--- src/rtl/gf_pkg.sv ---
// gf_pkg
// Shared definitions for the GF(2^m) arithmetic blocks.
//   GF_MMAX      default maximum field degree (operand/result width)
//   GF_OP_ADD    op encoding for field addition
//   GF_OP_MUL    op encoding for bit-serial field multiplication
//   gf_state_t   sequencing states of the serial ALU
package gf_pkg;

  localparam int GF_MMAX = 8;

  localparam logic GF_OP_ADD = 1'b0;
  localparam logic GF_OP_MUL = 1'b1;

  typedef enum logic [1:0] {
    IDLE = 2'd0,
    CALC = 2'd1,
    DONE = 2'd2
  } gf_state_t;

endpackage

--- src/rtl/gf_mulstep.sv ---
// gf_mulstep
// One combinational MSB-first shift-and-add multiplication step in GF(2^m).
// Ports:
//   acc        in   MMAX    running product
//   a          in   MMAX    multiplicand, added when b_bit is set
//   b_bit      in   1       current multiplier bit
//   prim_poly  in   MMAX+1  reduction polynomial, bit k = coefficient of x^k
//   m          in   MW      field degree (1..MMAX)
//   acc_next   out  MMAX    acc*x mod prim_poly, plus a if b_bit
module gf_mulstep
  import gf_pkg::*;
#(
  parameter int MMAX = GF_MMAX,
  parameter int MW   = $clog2(MMAX + 1)
) (
  input  logic [MMAX-1:0] acc,
  input  logic [MMAX-1:0] a,
  input  logic            b_bit,
  input  logic [MMAX:0]   prim_poly,
  input  logic [MW-1:0]   m,
  output logic [MMAX-1:0] acc_next
);

  logic [MMAX-1:0] mask;
  logic            msb;

  // The field width is a runtime value, so the degree-m mask and the bit
  // that overflows out of the field (acc[m-1]) are picked out by loop.
  // x^m folds back as prim_poly[m-1:0].
  always_comb begin
    mask = '0;
    msb  = 1'b0;
    for (int i = 0; i < MMAX; i++) begin
      if (i < int'(m)) mask[i] = 1'b1;
      if (i == int'(m) - 1) msb = acc[i];
    end
    acc_next = (acc << 1) & mask;
    if (msb) acc_next = acc_next ^ (prim_poly[MMAX-1:0] & mask);
    if (b_bit) acc_next = acc_next ^ a;
  end

endmodule

--- src/rtl/gf_alu_serial.sv ---
// gf_alu_serial
// Runtime-configurable GF(2^m) ALU: single-cycle add, bit-serial multiply,
// valid/ready handshake on request and result sides, one op in flight.
// Ports:
//   clk, rst_n            clock, asynchronous active-low reset
//   in_valid / in_ready   request handshake
//   op                    GF_OP_ADD or GF_OP_MUL
//   m                     field degree for this request
//   prim_poly             reduction polynomial of degree m
//   a, b                  operands, must fit in m bits
//   out_valid / out_ready result handshake
//   result                field result (zero when err)
//   err                   request was illegal, qualified by out_valid
module gf_alu_serial
  import gf_pkg::*;
#(
  parameter int MMAX = GF_MMAX,
  parameter int MW   = $clog2(MMAX + 1)
) (
  input  logic            clk,
  input  logic            rst_n,
  input  logic            in_valid,
  output logic            in_ready,
  input  logic            op,
  input  logic [MW-1:0]   m,
  input  logic [MMAX:0]   prim_poly,
  input  logic [MMAX-1:0] a,
  input  logic [MMAX-1:0] b,
  output logic            out_valid,
  input  logic            out_ready,
  output logic [MMAX-1:0] result,
  output logic            err
);

  gf_state_t       state;
  logic [MW-1:0]   m_q;
  logic [MW-1:0]   cnt;
  logic [MMAX:0]   poly_q;
  logic [MMAX-1:0] a_q;
  logic [MMAX-1:0] b_q;
  logic [MMAX-1:0] acc;
  logic [MMAX-1:0] acc_next;
  logic            legal;
  logic            top_set;
  logic            b_sel;

  // Request legality, evaluated on the request being accepted. The degree
  // term must be present, the constant term must be present, nothing above
  // x^m may be set, and both operands must already be reduced.
  always_comb begin
    legal   = (m != '0) && (int'(m) <= MMAX) && prim_poly[0];
    top_set = 1'b0;
    for (int i = 0; i <= MMAX; i++) begin
      if (i == int'(m)) top_set = prim_poly[i];
      if ((i > int'(m)) && prim_poly[i]) legal = 1'b0;
    end
    for (int i = 0; i < MMAX; i++) begin
      if ((i >= int'(m)) && (a[i] || b[i])) legal = 1'b0;
    end
    if (!top_set) legal = 1'b0;
  end

  // Multiplier bit for this CALC cycle; loop select keeps the index width
  // independent of the counter width.
  always_comb begin
    b_sel = 1'b0;
    for (int i = 0; i < MMAX; i++) begin
      if (i == int'(cnt)) b_sel = b_q[i];
    end
  end

  gf_mulstep #(
    .MMAX(MMAX),
    .MW  (MW)
  ) u_step (
    .acc      (acc),
    .a        (a_q),
    .b_bit    (b_sel),
    .prim_poly(poly_q),
    .m        (m_q),
    .acc_next (acc_next)
  );

  // Sequencer with registered handshake outputs. Add and illegal requests
  // go straight to DONE; multiply walks b from bit m-1 down to bit 0.
  always_ff @(posedge clk or negedge rst_n) begin
    if (!rst_n) begin
      state     <= IDLE;
      in_ready  <= 1'b1;
      out_valid <= 1'b0;
      result    <= '0;
      err       <= 1'b0;
      m_q       <= '0;
      cnt       <= '0;
      poly_q    <= '0;
      a_q       <= '0;
      b_q       <= '0;
      acc       <= '0;
    end else begin
      case (state)
        IDLE: begin
          if (in_valid) begin
            m_q      <= m;
            poly_q   <= prim_poly;
            a_q      <= a;
            b_q      <= b;
            in_ready <= 1'b0;
            if (!legal) begin
              result    <= '0;
              err       <= 1'b1;
              out_valid <= 1'b1;
              state     <= DONE;
            end else if (op == GF_OP_ADD) begin
              result    <= a ^ b;
              err       <= 1'b0;
              out_valid <= 1'b1;
              state     <= DONE;
            end else begin
              acc   <= '0;
              cnt   <= m - 1'b1;
              state <= CALC;
            end
          end
        end
        CALC: begin
          acc <= acc_next;
          if (cnt == '0) begin
            result    <= acc_next;
            err       <= 1'b0;
            out_valid <= 1'b1;
            state     <= DONE;
          end else begin
            cnt <= cnt - 1'b1;
          end
        end
        DONE: begin
          if (out_ready) begin
            out_valid <= 1'b0;
            in_ready  <= 1'b1;
            state     <= IDLE;
          end
        end
        default: begin
          state     <= IDLE;
          in_ready  <= 1'b1;
          out_valid <= 1'b0;
        end
      endcase
    end
  end

endmodule

--- config.mk ---
export PLATFORM = ihp-sg13g2
export DESIGN_NAME = gf_alu_serial
export DESIGN_NICKNAME = d
export VERILOG_FILES = /design/src/rtl/gf_pkg.sv /design/src/rtl/gf_mulstep.sv /design/src/rtl/gf_alu_serial.sv
export SDC_FILE = /design/constraint.sdc
export NUM_CORES = 1
export LEC_CHECK = 0
export BUFFER_PORTS_ARGS = -buffer_cell sg13g2_buf_2
export CORE_ASPECT_RATIO = 0.9
export CORE_UTILIZATION = 45
export CTS_CLUSTER_DIAMETER = 200
export DETAILED_ROUTE_END_ITERATION = 8
export PLACE_DENSITY = 0.65
export SLEW_MARGIN = 20
export SYNTH_ARGS = -nofsm -noshare
export SYNTH_HDL_FRONTEND = slang
export SYNTH_SLANG_ARGS = --single-unit
--- constraint.sdc ---
create_clock -name clk -period 3.9 [get_ports clk]
set_input_delay 0.39 -clock clk [delete_from_list [all_inputs] [get_ports clk]]
set_output_delay 0.39 -clock clk [all_outputs]
set_load 0.005 [all_outputs]
==> impl_results.md, run 1 <==
- Synth unique cells: 36
- Critical path, cell by cell: buf_2 > buf_1 > o21ai_1 > a22oi_1 > a21o_1 > nand3_1 > o21ai_1 > buf_1 > nor3_1 > a21o_1
- Top-area cell type share of the netlist area: about 45%
- Critical Path Start Type: input pin
- Num rows: 28
- Synth top area cells: dfrbpq_1 (45%), mux2_1 (10%), o21ai_1 (4.2%)
- Setup TNS: 0 ns
- Int Pwr: ~1.4 mW
- CP Capture Type: flip-flop
- Biggest area consumer among synthesized cells: dfrbpq_1
- Post-DP HPWL: between 9 and 10 mm
- Worst path bufs/invs: 3
- Tmin final: around 1.8 ns
- R2r setup slk: 2.23 ns
- CP startpoint: m[1]
- Tap Count: 0
- Pins Over Slew Limit: 0
- Worst reg2reg path startpoint: m_q[0]
- Root Buffer: buf_4
- Setup Crit Path Kind: input pin to flip-flop
- Reg clk slew, reported paths: approximately 0.05 ns
- Most common cell in the netlist: dfrbpq_1
- TritonCTS clock tree: done
- CP max-delay cell: o21ai_1
- Worst-case clock buffer depth: 2
- Hold path cells: 2
- Final ANT Viol Nets: 0
- Xor and xnor area share after synthesis: around 3%
- I/O Buffers: 44
- WL Metal4: between 200 and 250 µm
- Setup Buffers After CTS: 0
- Instance count on the critical path: 10
- P_leak: 424 nW
- Die Y: 143 µm
- RSZ-0062 raised after global routing: no
- Worst Hold Class: flip-flop to flip-flop
- Die ar.: 22100 µm²
- Compound-Gate Fraction of Synth Area: approximately 12%
- Worst Path Max Fanout: 8
- Synthesized area: 5800 µm²
- Drt total wl: 11.1 mm
- Reg power frac: 59.6%
- Outcome: finished, final reports clean
- Peak Freq: between 0.5 and 0.6 GHz
- Critical path's top delay family: compound AO/OA/AOI/OAI gates
- Diode count: 0
- Max-fanout violation count: 0
- Routed length on Metal3: roughly 5.4 mm
- # DRC: 0
- Reg-to-Reg End: result[6]
- Cells after synthesis: approximately 340
- Hold slack: about 0.29 ns
- R2R depth: 8
- CTS resizes: 0
- DRT Pass-1 Iters: 4
- Metal2 wire length: roughly 5.5 mm
- Nets: 433
- Area of the core: roughly 13000 µm²
- Yosys warns: 1
- Initial DRC count: approximately 170
- Sw frac: 26.0%
- Max-cap violations: 0
- Hold_buf cts: 0
- Fin crit share: a little under half
- Initial antenna violation count: 0
- Clock Skew: 0.00822 ns
- Ys flop type: dfrbpq_1
- Post-DP Area: 6130 µm²
- Mux contribution to synthesized area: approximately 13%
- Num CTS Buffers: 9
- Final setup vio count: 0
- Largest net degree at the start of global routing: 9
- H-Tree Depth: 3
- Vias per inst: 6.49
- Fraction of layout cells with a size suffix above 1: 15.5%
- CTS Sinks: 53
- Final hold vios: 0
- Vias in the first global route: approximately 2800
- Worst vdd ir: 2650 µV
- Die Wd: 155 µm
- Vias: ~2600
- Routed wire per std cell: between 20 and 30 µm
- Commonest cells in the netlist: dfrbpq_1 (53), mux2_1 (33), o21ai_1 (27)
- Sw power: ~0.48 mW
- Max incr delay on CP: 0.36 ns
- Ports: 45
- Largest family of logic cells by synthesized area: simple AND/OR/NAND/NOR gates
- All-Layer GR Usage: slightly above 7%
- Post-synthesis sequential area ratio: between 40% and 50%
- Clock network power share: around 11%
- Overflow after GRT: 0
- Least-Margin Pin Slew: approximately 0.38 ns
- Gpl congestion: around 0.55
- First-pass GRT wire length: roughly 18 mm
- Initial Util: 46.1%
- Combinational share of power: between 20 and 30%
- Crit path capture: err
- Simple-gate share of the synthesized area: between 20% and 30%
- Synthesis-to-layout area growth: 8.22%
- Critical path arrival: approximately 2.0 ns
- Power Dens Cells: slightly below 300 nW/µm²
- FF+latch count, synth: 53
- Fin area: 6280 µm²
- Mean post-synth cell area: around 17 µm²
- Required time worst endpoint: roughly 4 ns
- Normalized max-slew margin: a little over four fifths
- Syn nets: 370
- Skew-Pair Late Insertion Delay: around 0.24 ns
## how the worst min path moves through the flow
| stage | end | startpoint | slack (ns) |
|---|---|---|---|
| floorplan | result[0] | result[0] | 0.27 |
| global placement | result[0] | result[0] | 0.28 |
| detailed placement | result[7] | result[7] | 0.28 |
| CTS | result[7] | result[7] | 0.29 |
| global route | result[7] | result[7] | 0.30 |
| finish | result[7] | result[7] | 0.29 |
## worst reg2reg max path, stage delays in order (launching register included)
cell	delay, ns
dfrbpq_1	0.29
buf_1	0.18
mux2_2	0.21
and3_1	0.10
a221oi_1	0.26
or4_2	0.20
and3_1	0.12
o21ai_1	0.10
a22oi_1	0.09
## layout make-up
cell class,count,area (µm²)
Timing Repair Buffer,69,581
Clock inverter,3,16.3
Inverter,21,114
Multi-Input combinational cell,245,2840
Fill cell,735,6320
Clock buffer,9,131
Sequential cell,53,2600
## sequential cells by signal, summed over array words and instances, names as in the netlist, 2 cells and up
register  cells
acc           8
cnt           4
result        8
state         2
poly_q        8
b_q           8
a_q           8
m_q           4
## through the flow
stage | setup WS (ns) | power [mW] | cells | util (%)
after floorplan | 2.42 | 1.51 | 336 | -
final | 2.06 | 1.84 | 400 | 49.9
after detailed placement | 1.84 | 1.64 | 388 | 48.7
after CTS | 2.09 | 1.84 | 400 | 49.9
after global placement | 1.93 | 1.64 | 388 | 48.7
after global routing | 1.97 | 1.95 | 400 | 49.9
## metal layers
metal   up-vias  global-route usage [%]  part of all wire, %
Metal2     1197                    17.1                   50
Metal5        -                       0                    0
Metal4        0                       0                  1.8
Metal3       39                    12.2                   48
Metal1     1358                       -                    -
## power by group through the flow
stage	registers [mW]	logic (mW)	clock network, mW
finish	1.10	0.535	0.206
global route	1.12	0.593	0.231
CTS	1.10	0.534	0.210
detailed placement	1.11	0.532	0
global placement	1.11	0.531	0
floorplan	1.06	0.445	0
## cells by family (layout without fill, tap and decap cells)
logic type / Yosys count / count (layout)
flops: 53 / 53
xor+xnor: 12 / 12
simple gates: 125 / 125
compound gates: 70 / 70
buf+inv: 38 / 102
mux: 38 / 38
## layout by cell type (no fill, tap or decap), types with 9 or more instances in the layout
master,Yosys,layout
a21oi_1,17,17
nor2_1,22,22
buf_1,7,25
xnor2_1,10,10
nand3b_1,14,14
buf_4,0,9
o21ai_1,27,27
buf_2,4,44
a21o_1,9,9
nor3_1,9,9
nor2b_1,11,11
a22oi_1,11,11
mux2_1,33,33
nand2_1,26,26
dfrbpq_1,53,53
inv_1,21,24
Note: power is estimated with default switching activity, not from simulation.
==> run 2, diff against run 1 <==
==> constraint.sdc (replaced) <==
create_clock -name clk -period 1.76 [get_ports clk]
set_input_delay 0.176 -clock clk [delete_from_list [all_inputs] [get_ports clk]]
set_output_delay 0.176 -clock clk [all_outputs]
set_load 0.005 [all_outputs]
==> run 2 against run 1 <==
Against the previous run:
- critical path depth decreased by 1
- via count increased by 2.0%
- sequential power increased by 120%
- final cell count increased by 2.8%
- clock-buffer cell count unchanged
- non-clock buffer count increased by 11
- hold slack got worse by 0.14 ns
- combinational power increased by 130%
- final area increased by 1.6%
- first-iteration DRC count increased by 12%
- critical path type is now flip-flop to flip-flop
==> impl_results.md, run 2 (same netlist as run 1, synthesis figures left out) <==
- Metal2 wire length: 5.58 mm (+1.7%)
- Crit path top cell by count: a221oi_1
- Fraction of layout cells with a size suffix above 1: 16.3% (+0.80 points)
- Reg area: 2600 µm² (unchanged)
- Worst Path Max Fanout: 8 (unchanged)
- Commonest non-fill, non-tap cell in the layout: dfrbpq_1
- Max-fanout violation count: 0 (unchanged)
- Multi-input gate area: 2840 µm² (unchanged)
- Reg clk slew, reported paths: 0.05 ns (about the same)
- Sw frac: 25.9% (-0.083 points)
- Die Y: 143 µm (unchanged)
- Sw power: 1.06 mW (+120%)
- Vias in the first global route: 2823 (+2.4%)
- Routed length on Metal3: 5.50 mm (+2.5%)
- R2r setup slk: 0.21 ns (-2.02 ns)
- Initial antenna violation count: 0 (unchanged)
- Tap Count: 0 (unchanged)
- CP Capture Type: flip-flop
- Initial DRC count: 190 (+12%)
- Commonest non-fill, non-tap cells in the layout: dfrbpq_1 (53), buf_2 (48), mux2_1 (33)
- All-Layer GR Usage: 7.18% (unchanged)
- Max-cap violations: 0 (unchanged)
- Gpl congestion: 0.543 (-1.0%)
- Critical path arrival: 1.66 ns (-0.30 ns)
- Worst Hold Class: input pin to async pin
- Final ANT Viol Nets: 0 (unchanged)
- Die ar.: 22100 µm² (unchanged)
- Worst-case clock buffer depth: 2 (unchanged)
- Tmin final: ~1.6 ns
- Critical path, cell by cell: buf_1 > mux2_2 > and3_1 > a221oi_1 > buf_2 > nand3b_1 > nand2_1 > a221oi_1 > o21ai_1
- CTS resizes: 0 (unchanged)
- RSZ-0062 raised after global routing: no
- Overflow after GRT: 0 (unchanged)
- Vias: 2646 (+2.0%)
- Clock Skew: 0.00742 ns (-0.000800 ns)
- Area of the core: 12600 µm² (unchanged)
- Vias per inst: 6.44 (-0.73%)
- Routed wire per std cell: 27.8 µm (+0.43%)
- Post-DP HPWL: 9.42 mm (+4.2%)
- Final Total Pwr: 4.10 mW (+120%)
- H-Tree Depth: 3 (unchanged)
- Drt total wl: 11.4 mm (+3.2%)
- Highest Signal Layer: Metal4
- Ports: 45 (unchanged)
- Initial Util: 46.1% (unchanged)
- CP max-delay cell: dfrbpq_1
- Combinational share of power: 30.2% (+1.1 points)
- Setup Buffers After CTS: 0 (unchanged)
- Fin cells: 411 (+2.8%)
- Final setup vio count: 0 (unchanged)
- # DRC: 0 (unchanged)
- Setup Crit Path Kind: flip-flop to flip-flop
- Synthesis-to-layout area growth: 10.0%
- Filler instances: 748 (+1.8%)
- Outcome: finished, final reports clean
- Skew-Pair Late Insertion Delay: 0.23 ns (about the same)
- Worst reg2reg path startpoint: m_q[0]
- Power Dens Cells: 642 nW/µm² (+120%)
- Least-Margin Pin Slew: 0.353 ns (-0.0256 ns)
- Setup TNS: 0 ns (unchanged)
- DRT Pass-1 Iters: 4 (unchanged)
- P_leak: 417 nW (-1.8%)
- Critical Path Start Type: flip-flop
- Final hold vios: 0 (unchanged)
- Largest net degree at the start of global routing: 9 (unchanged)
- Diode count: 0 (unchanged)
- Reg-to-Reg End: result[5]
- Hold_buf cts: 0 (unchanged)
- Peak Freq: 0.644 GHz
- Nets: 444 (+2.5%)
- R2R depth: 9 (+1)
- Int Pwr: 3.04 mW (+120%)
- Reg power frac: 59.1% (-0.5 points)
- WL Metal4: 330 µm (+63%)
- Num CTS Buffers: 9 (unchanged)
- Required time worst endpoint: 1.87 ns (-2.15 ns)
- Worst vdd ir: 5570 µV (+110%)
- Fin crit share: about nine tenths
- # placed instances: 398 (+2.6%)
- I/O Buffers: 44 (unchanged)
- Die Wd: 155 µm (unchanged)
- Num rows: 28 (unchanged)
- CTS Sinks: 53 (unchanged)
- Normalized max-slew margin: 85.9% (+1.0 points)
- First-pass GRT wire length: 17.8 mm (about the same)
- Clock network power share: 10.7% (-0.5 points)
- Pins Over Slew Limit: 0 (unchanged)
- Root Buffer: buf_4
- Max incr delay on CP: 0.23 ns (-0.13 ns)
- TritonCTS clock tree: done
-- run 2: cell count changes in the layout (fill, tap and decap cells not counted), sizes merged --
| cell | change |
|---|---|
| buf | +11 |
-- run 2: critical path, delay by kind of cell, from the launching register on --
| kind | cells | cell delay [ns] |
|---|---|---|
| buffers and inverters | 2 | 0.33 |
| AND/OR/NAND/NOR | 3 | 0.26 |
| flip-flops | 1 | 0.23 |
| AO/OA/AOI/OAI | 3 | 0.38 |
| multiplexers | 1 | 0.22 |
-- run 2: final cells by class --
cell class / count / area share (%)
clock buffers: 9 / 2.05
clock inverters: 3 / 0.256
inverters: 21 / 1.79
multi-input cells: 245 / 44.5
flip-flops and latches: 53 / 40.7
repair buffers: 80 / 10.7
-- run 2: power by group through the flow --
stage               clock network [mW]  registers [mW]  logic (mW)
floorplan                            0            2.36       0.987
global placement                     0            2.44        1.21
detailed placement                   0            2.45        1.22
CTS                              0.449            2.43        1.23
global route                     0.487            2.47        1.36
finish                           0.440            2.42        1.24
-- run 2: layer usage --
layer   global-route usage, %  vias up
Metal1                      -     1379
Metal2                   16.9     1216
Metal4                  0.234        0
Metal3                   12.2       51
Metal5                      0        -
-- run 2: how the worst max path moves through the flow --
| stage | startpoint | endpoint | depth (start not counted) |
|---|---|---|---|
| finish | m_q[0] | result[5] | 9 |
| global route | m_q[0] | result[5] | 9 |
| CTS | m_q[0] | result[6] | 8 |
| detailed placement | m[1] | result[4] | 10 |
| global placement | m[1] | result[0] | 10 |
| floorplan | m_q[1] | result[5] | 7 |
-- run 2: stage by stage --
step	utilization [%]	hold WS (ns)	setup WS, ns	instance area (µm²)
floorplan	-	0.270	0.389	5800
CTS	50.6	0.139	0.173	6380
detailed placement	49.4	0.279	0.123	6230
finish	50.7	0.146	0.208	6380
global placement	49.4	0.279	0.173	6230
global route	50.7	0.131	0.102	6380
==> run 3, diff against run 2 <==
--- a/config.mk
+++ b/config.mk
@@ -8,6 +8,7 @@
 export BUFFER_PORTS_ARGS = -buffer_cell sg13g2_buf_2
 export CORE_ASPECT_RATIO = 0.9
 export CORE_UTILIZATION = 45
+export CTS_BUF_LIST = sg13g2_buf_16
 export CTS_CLUSTER_DIAMETER = 200
 export DETAILED_ROUTE_END_ITERATION = 8
 export PLACE_DENSITY = 0.65
==> run 3 against run 2 <==
Against the previous run:
- die area unchanged
- final area rose by 4.2%
- worst setup slack got worse by 0.069 ns
- via count is 0.34% lower
- first-iteration DRC count decreased by 5.8%
==> impl_results.md, run 3 (same netlist as run 1, synthesis figures left out) <==
- Outcome: finished, final reports clean
- Nets: 443 (-0.23%)
- Die Wd: 155 µm (unchanged)
- Hold slack: 0.216 ns (+0.0700 ns)
- Required time worst endpoint: 1.80 ns (-0.07 ns)
- P_leak: 412 nW (-1.2%)
- DRT Pass-1 Iters: 4 (unchanged)
- Fraction of layout cells with a size suffix above 1: 16.1% (-0.20 points)
- Worst Hold Class: input pin to async pin
- Drt total wl: 11.4 mm (+0.17%)
- Critical path arrival: 1.66 ns (about the same)
- Gpl congestion: 0.543 (unchanged)
- Final ANT Viol Nets: 0 (unchanged)
- Filler instances: 714 (-4.5%)
- Root Buffer: buf_16
- Critical Path Start Type: flip-flop
- Commonest non-fill, non-tap cell in the layout: dfrbpq_1
- All-Layer GR Usage: 7.28% (+0.10 points)
- Setup TNS: 0 ns (unchanged)
- I/O Buffers: 44 (unchanged)
- Peak Freq: 0.617 GHz (-4.2%)
- Tmin final: 1.62 ns (+0.0687 ns)
- Final hold vios: 0 (unchanged)
- RSZ-0062 raised after global routing: no
- Power Dens Cells: 714 nW/µm² (+11%)
- Hold_buf cts: 0 (unchanged)
- Die Y: 143 µm (unchanged)
- R2R depth: 8 (-1)
- Pins Over Slew Limit: 0 (unchanged)
- Worst vdd ir: 5590 µV (+0.22%)
- Setup Buffers After CTS: 0 (unchanged)
- Worst-case clock buffer depth: 2 (unchanged)
- Skew-Pair Late Insertion Delay: 0.16 ns (-0.07 ns)
- First-pass GRT wire length: 17.8 mm (+0.41%)
- Initial Util: 46.1% (unchanged)
- Num rows: 28 (unchanged)
- Diode count: 0 (unchanged)
- Fin crit share: 92.1% (+3.9 points)
- Num CTS Buffers: 9 (unchanged)
- Post-DP HPWL: 9.42 mm (unchanged)
- Vias in the first global route: 2819 (-0.14%)
- CTS Sinks: 53 (unchanged)
- Clock Skew: 0.00175 ns (-0.00567 ns)
- Die ar.: 22100 µm² (unchanged)
- Initial antenna violation count: 0 (unchanged)
- Initial DRC count: 179 (-5.8%)
- Max-fanout violation count: 0 (unchanged)
- H-Tree Depth: 3 (unchanged)
- CP Capture Type: flip-flop
- Normalized max-slew margin: 85.2% (-0.76 points)
- Final Total Pwr: 4.75 mW (+16%)
- Max-cap violations: 0 (unchanged)
- Ports: 45 (unchanged)
- CTS resizes: 0 (unchanged)
- Area of the core: 12600 µm² (unchanged)
- Least-Margin Pin Slew: 0.372 ns (+0.0190 ns)
- Commonest non-fill, non-tap cells in the layout: dfrbpq_1 (53), buf_2 (47), mux2_1 (33)
- Worst Path Max Fanout: 8 (unchanged)
- Vias per inst: 6.43 (about the same)
- # DRC: 0 (unchanged)
- Largest net degree at the start of global routing: 9 (unchanged)
- Routed wire per std cell: 27.9 µm (+0.41%)
- Reg clk slew, reported paths: 0.02 ns (-0.03 ns)
- Overflow after GRT: 0 (unchanged)
- TritonCTS clock tree: done
- Setup Crit Path Kind: flip-flop to flip-flop
- Synthesis-to-layout area growth: 14.6%
- Final setup vio count: 0 (unchanged)
- Vias: 2637 (-0.34%)
- Tap Count: 0 (unchanged)
-- run 3: through the flow --
stage | utilization, % | instance area [µm²] | setup slack (ns) | instances
3_5_place_dp | 49.4 | 6230 | 0.123 | 398
3_3_place_gp | 49.4 | 6230 | 0.173 | 398
5_1_grt | 52.8 | 6650 | 0.00549 | 410
2_1_floorplan | - | 5800 | 0.389 | 336
4_1_cts | 52.8 | 6650 | 0.182 | 410
6_report | 52.8 | 6650 | 0.140 | 410
-- run 3: power breakdown --
part | switching [mW] | internal (mW) | total, mW
Sequential | 0.224 | 2.21 | 2.43
Combinational | 0.596 | 0.643 | 1.24
Clock | 0.334 | 0.748 | 1.08
Total | 1.15 | 3.60 | 4.75
-- run 3: routing by layer --
metal	global-route usage, %	wire, µm	up-vias
Metal5	0	7	-
Metal1	-	-	1375
Metal2	17.4	5580	1198
Metal3	12.2	5470	62
Metal4	0.234	367	2
-- run 3: area by class of cell --
cell class              instances  area (µm²)  area share [%]
flip-flops and latches         53        2600            39.0
clock inverters                 3        16.3           0.245
repair buffers                 79         675            10.1
clock buffers                   9         408            6.14
multi-input cells             245        2840            42.7
inverters                      21         114            1.72
-- run 3: worst paths after layout --
kind | startpoint | to | slack (ns)
max in group asynchronous | rst_n | m_q[0] | 1.00
min in group clk | out_ready | state[1] | 0.22
min reg2reg | result[5] | result[5] | 0.28
max | m_q[0] | result[5] | 0.14
max reg2reg | m_q[0] | result[5] | 0.14
min | rst_n | b_q[4] | 0.22
-- run 3: worst max-delay path: stages (launching register included) --
cell	delay, ns
dfrbpq_1	0.22
buf_1	0.19
mux2_2	0.22
and3_1	0.09
a221oi_1	0.25
nand3b_1	0.16
nand2_1	0.08
a221oi_1	0.20
o21ai_1	0.08
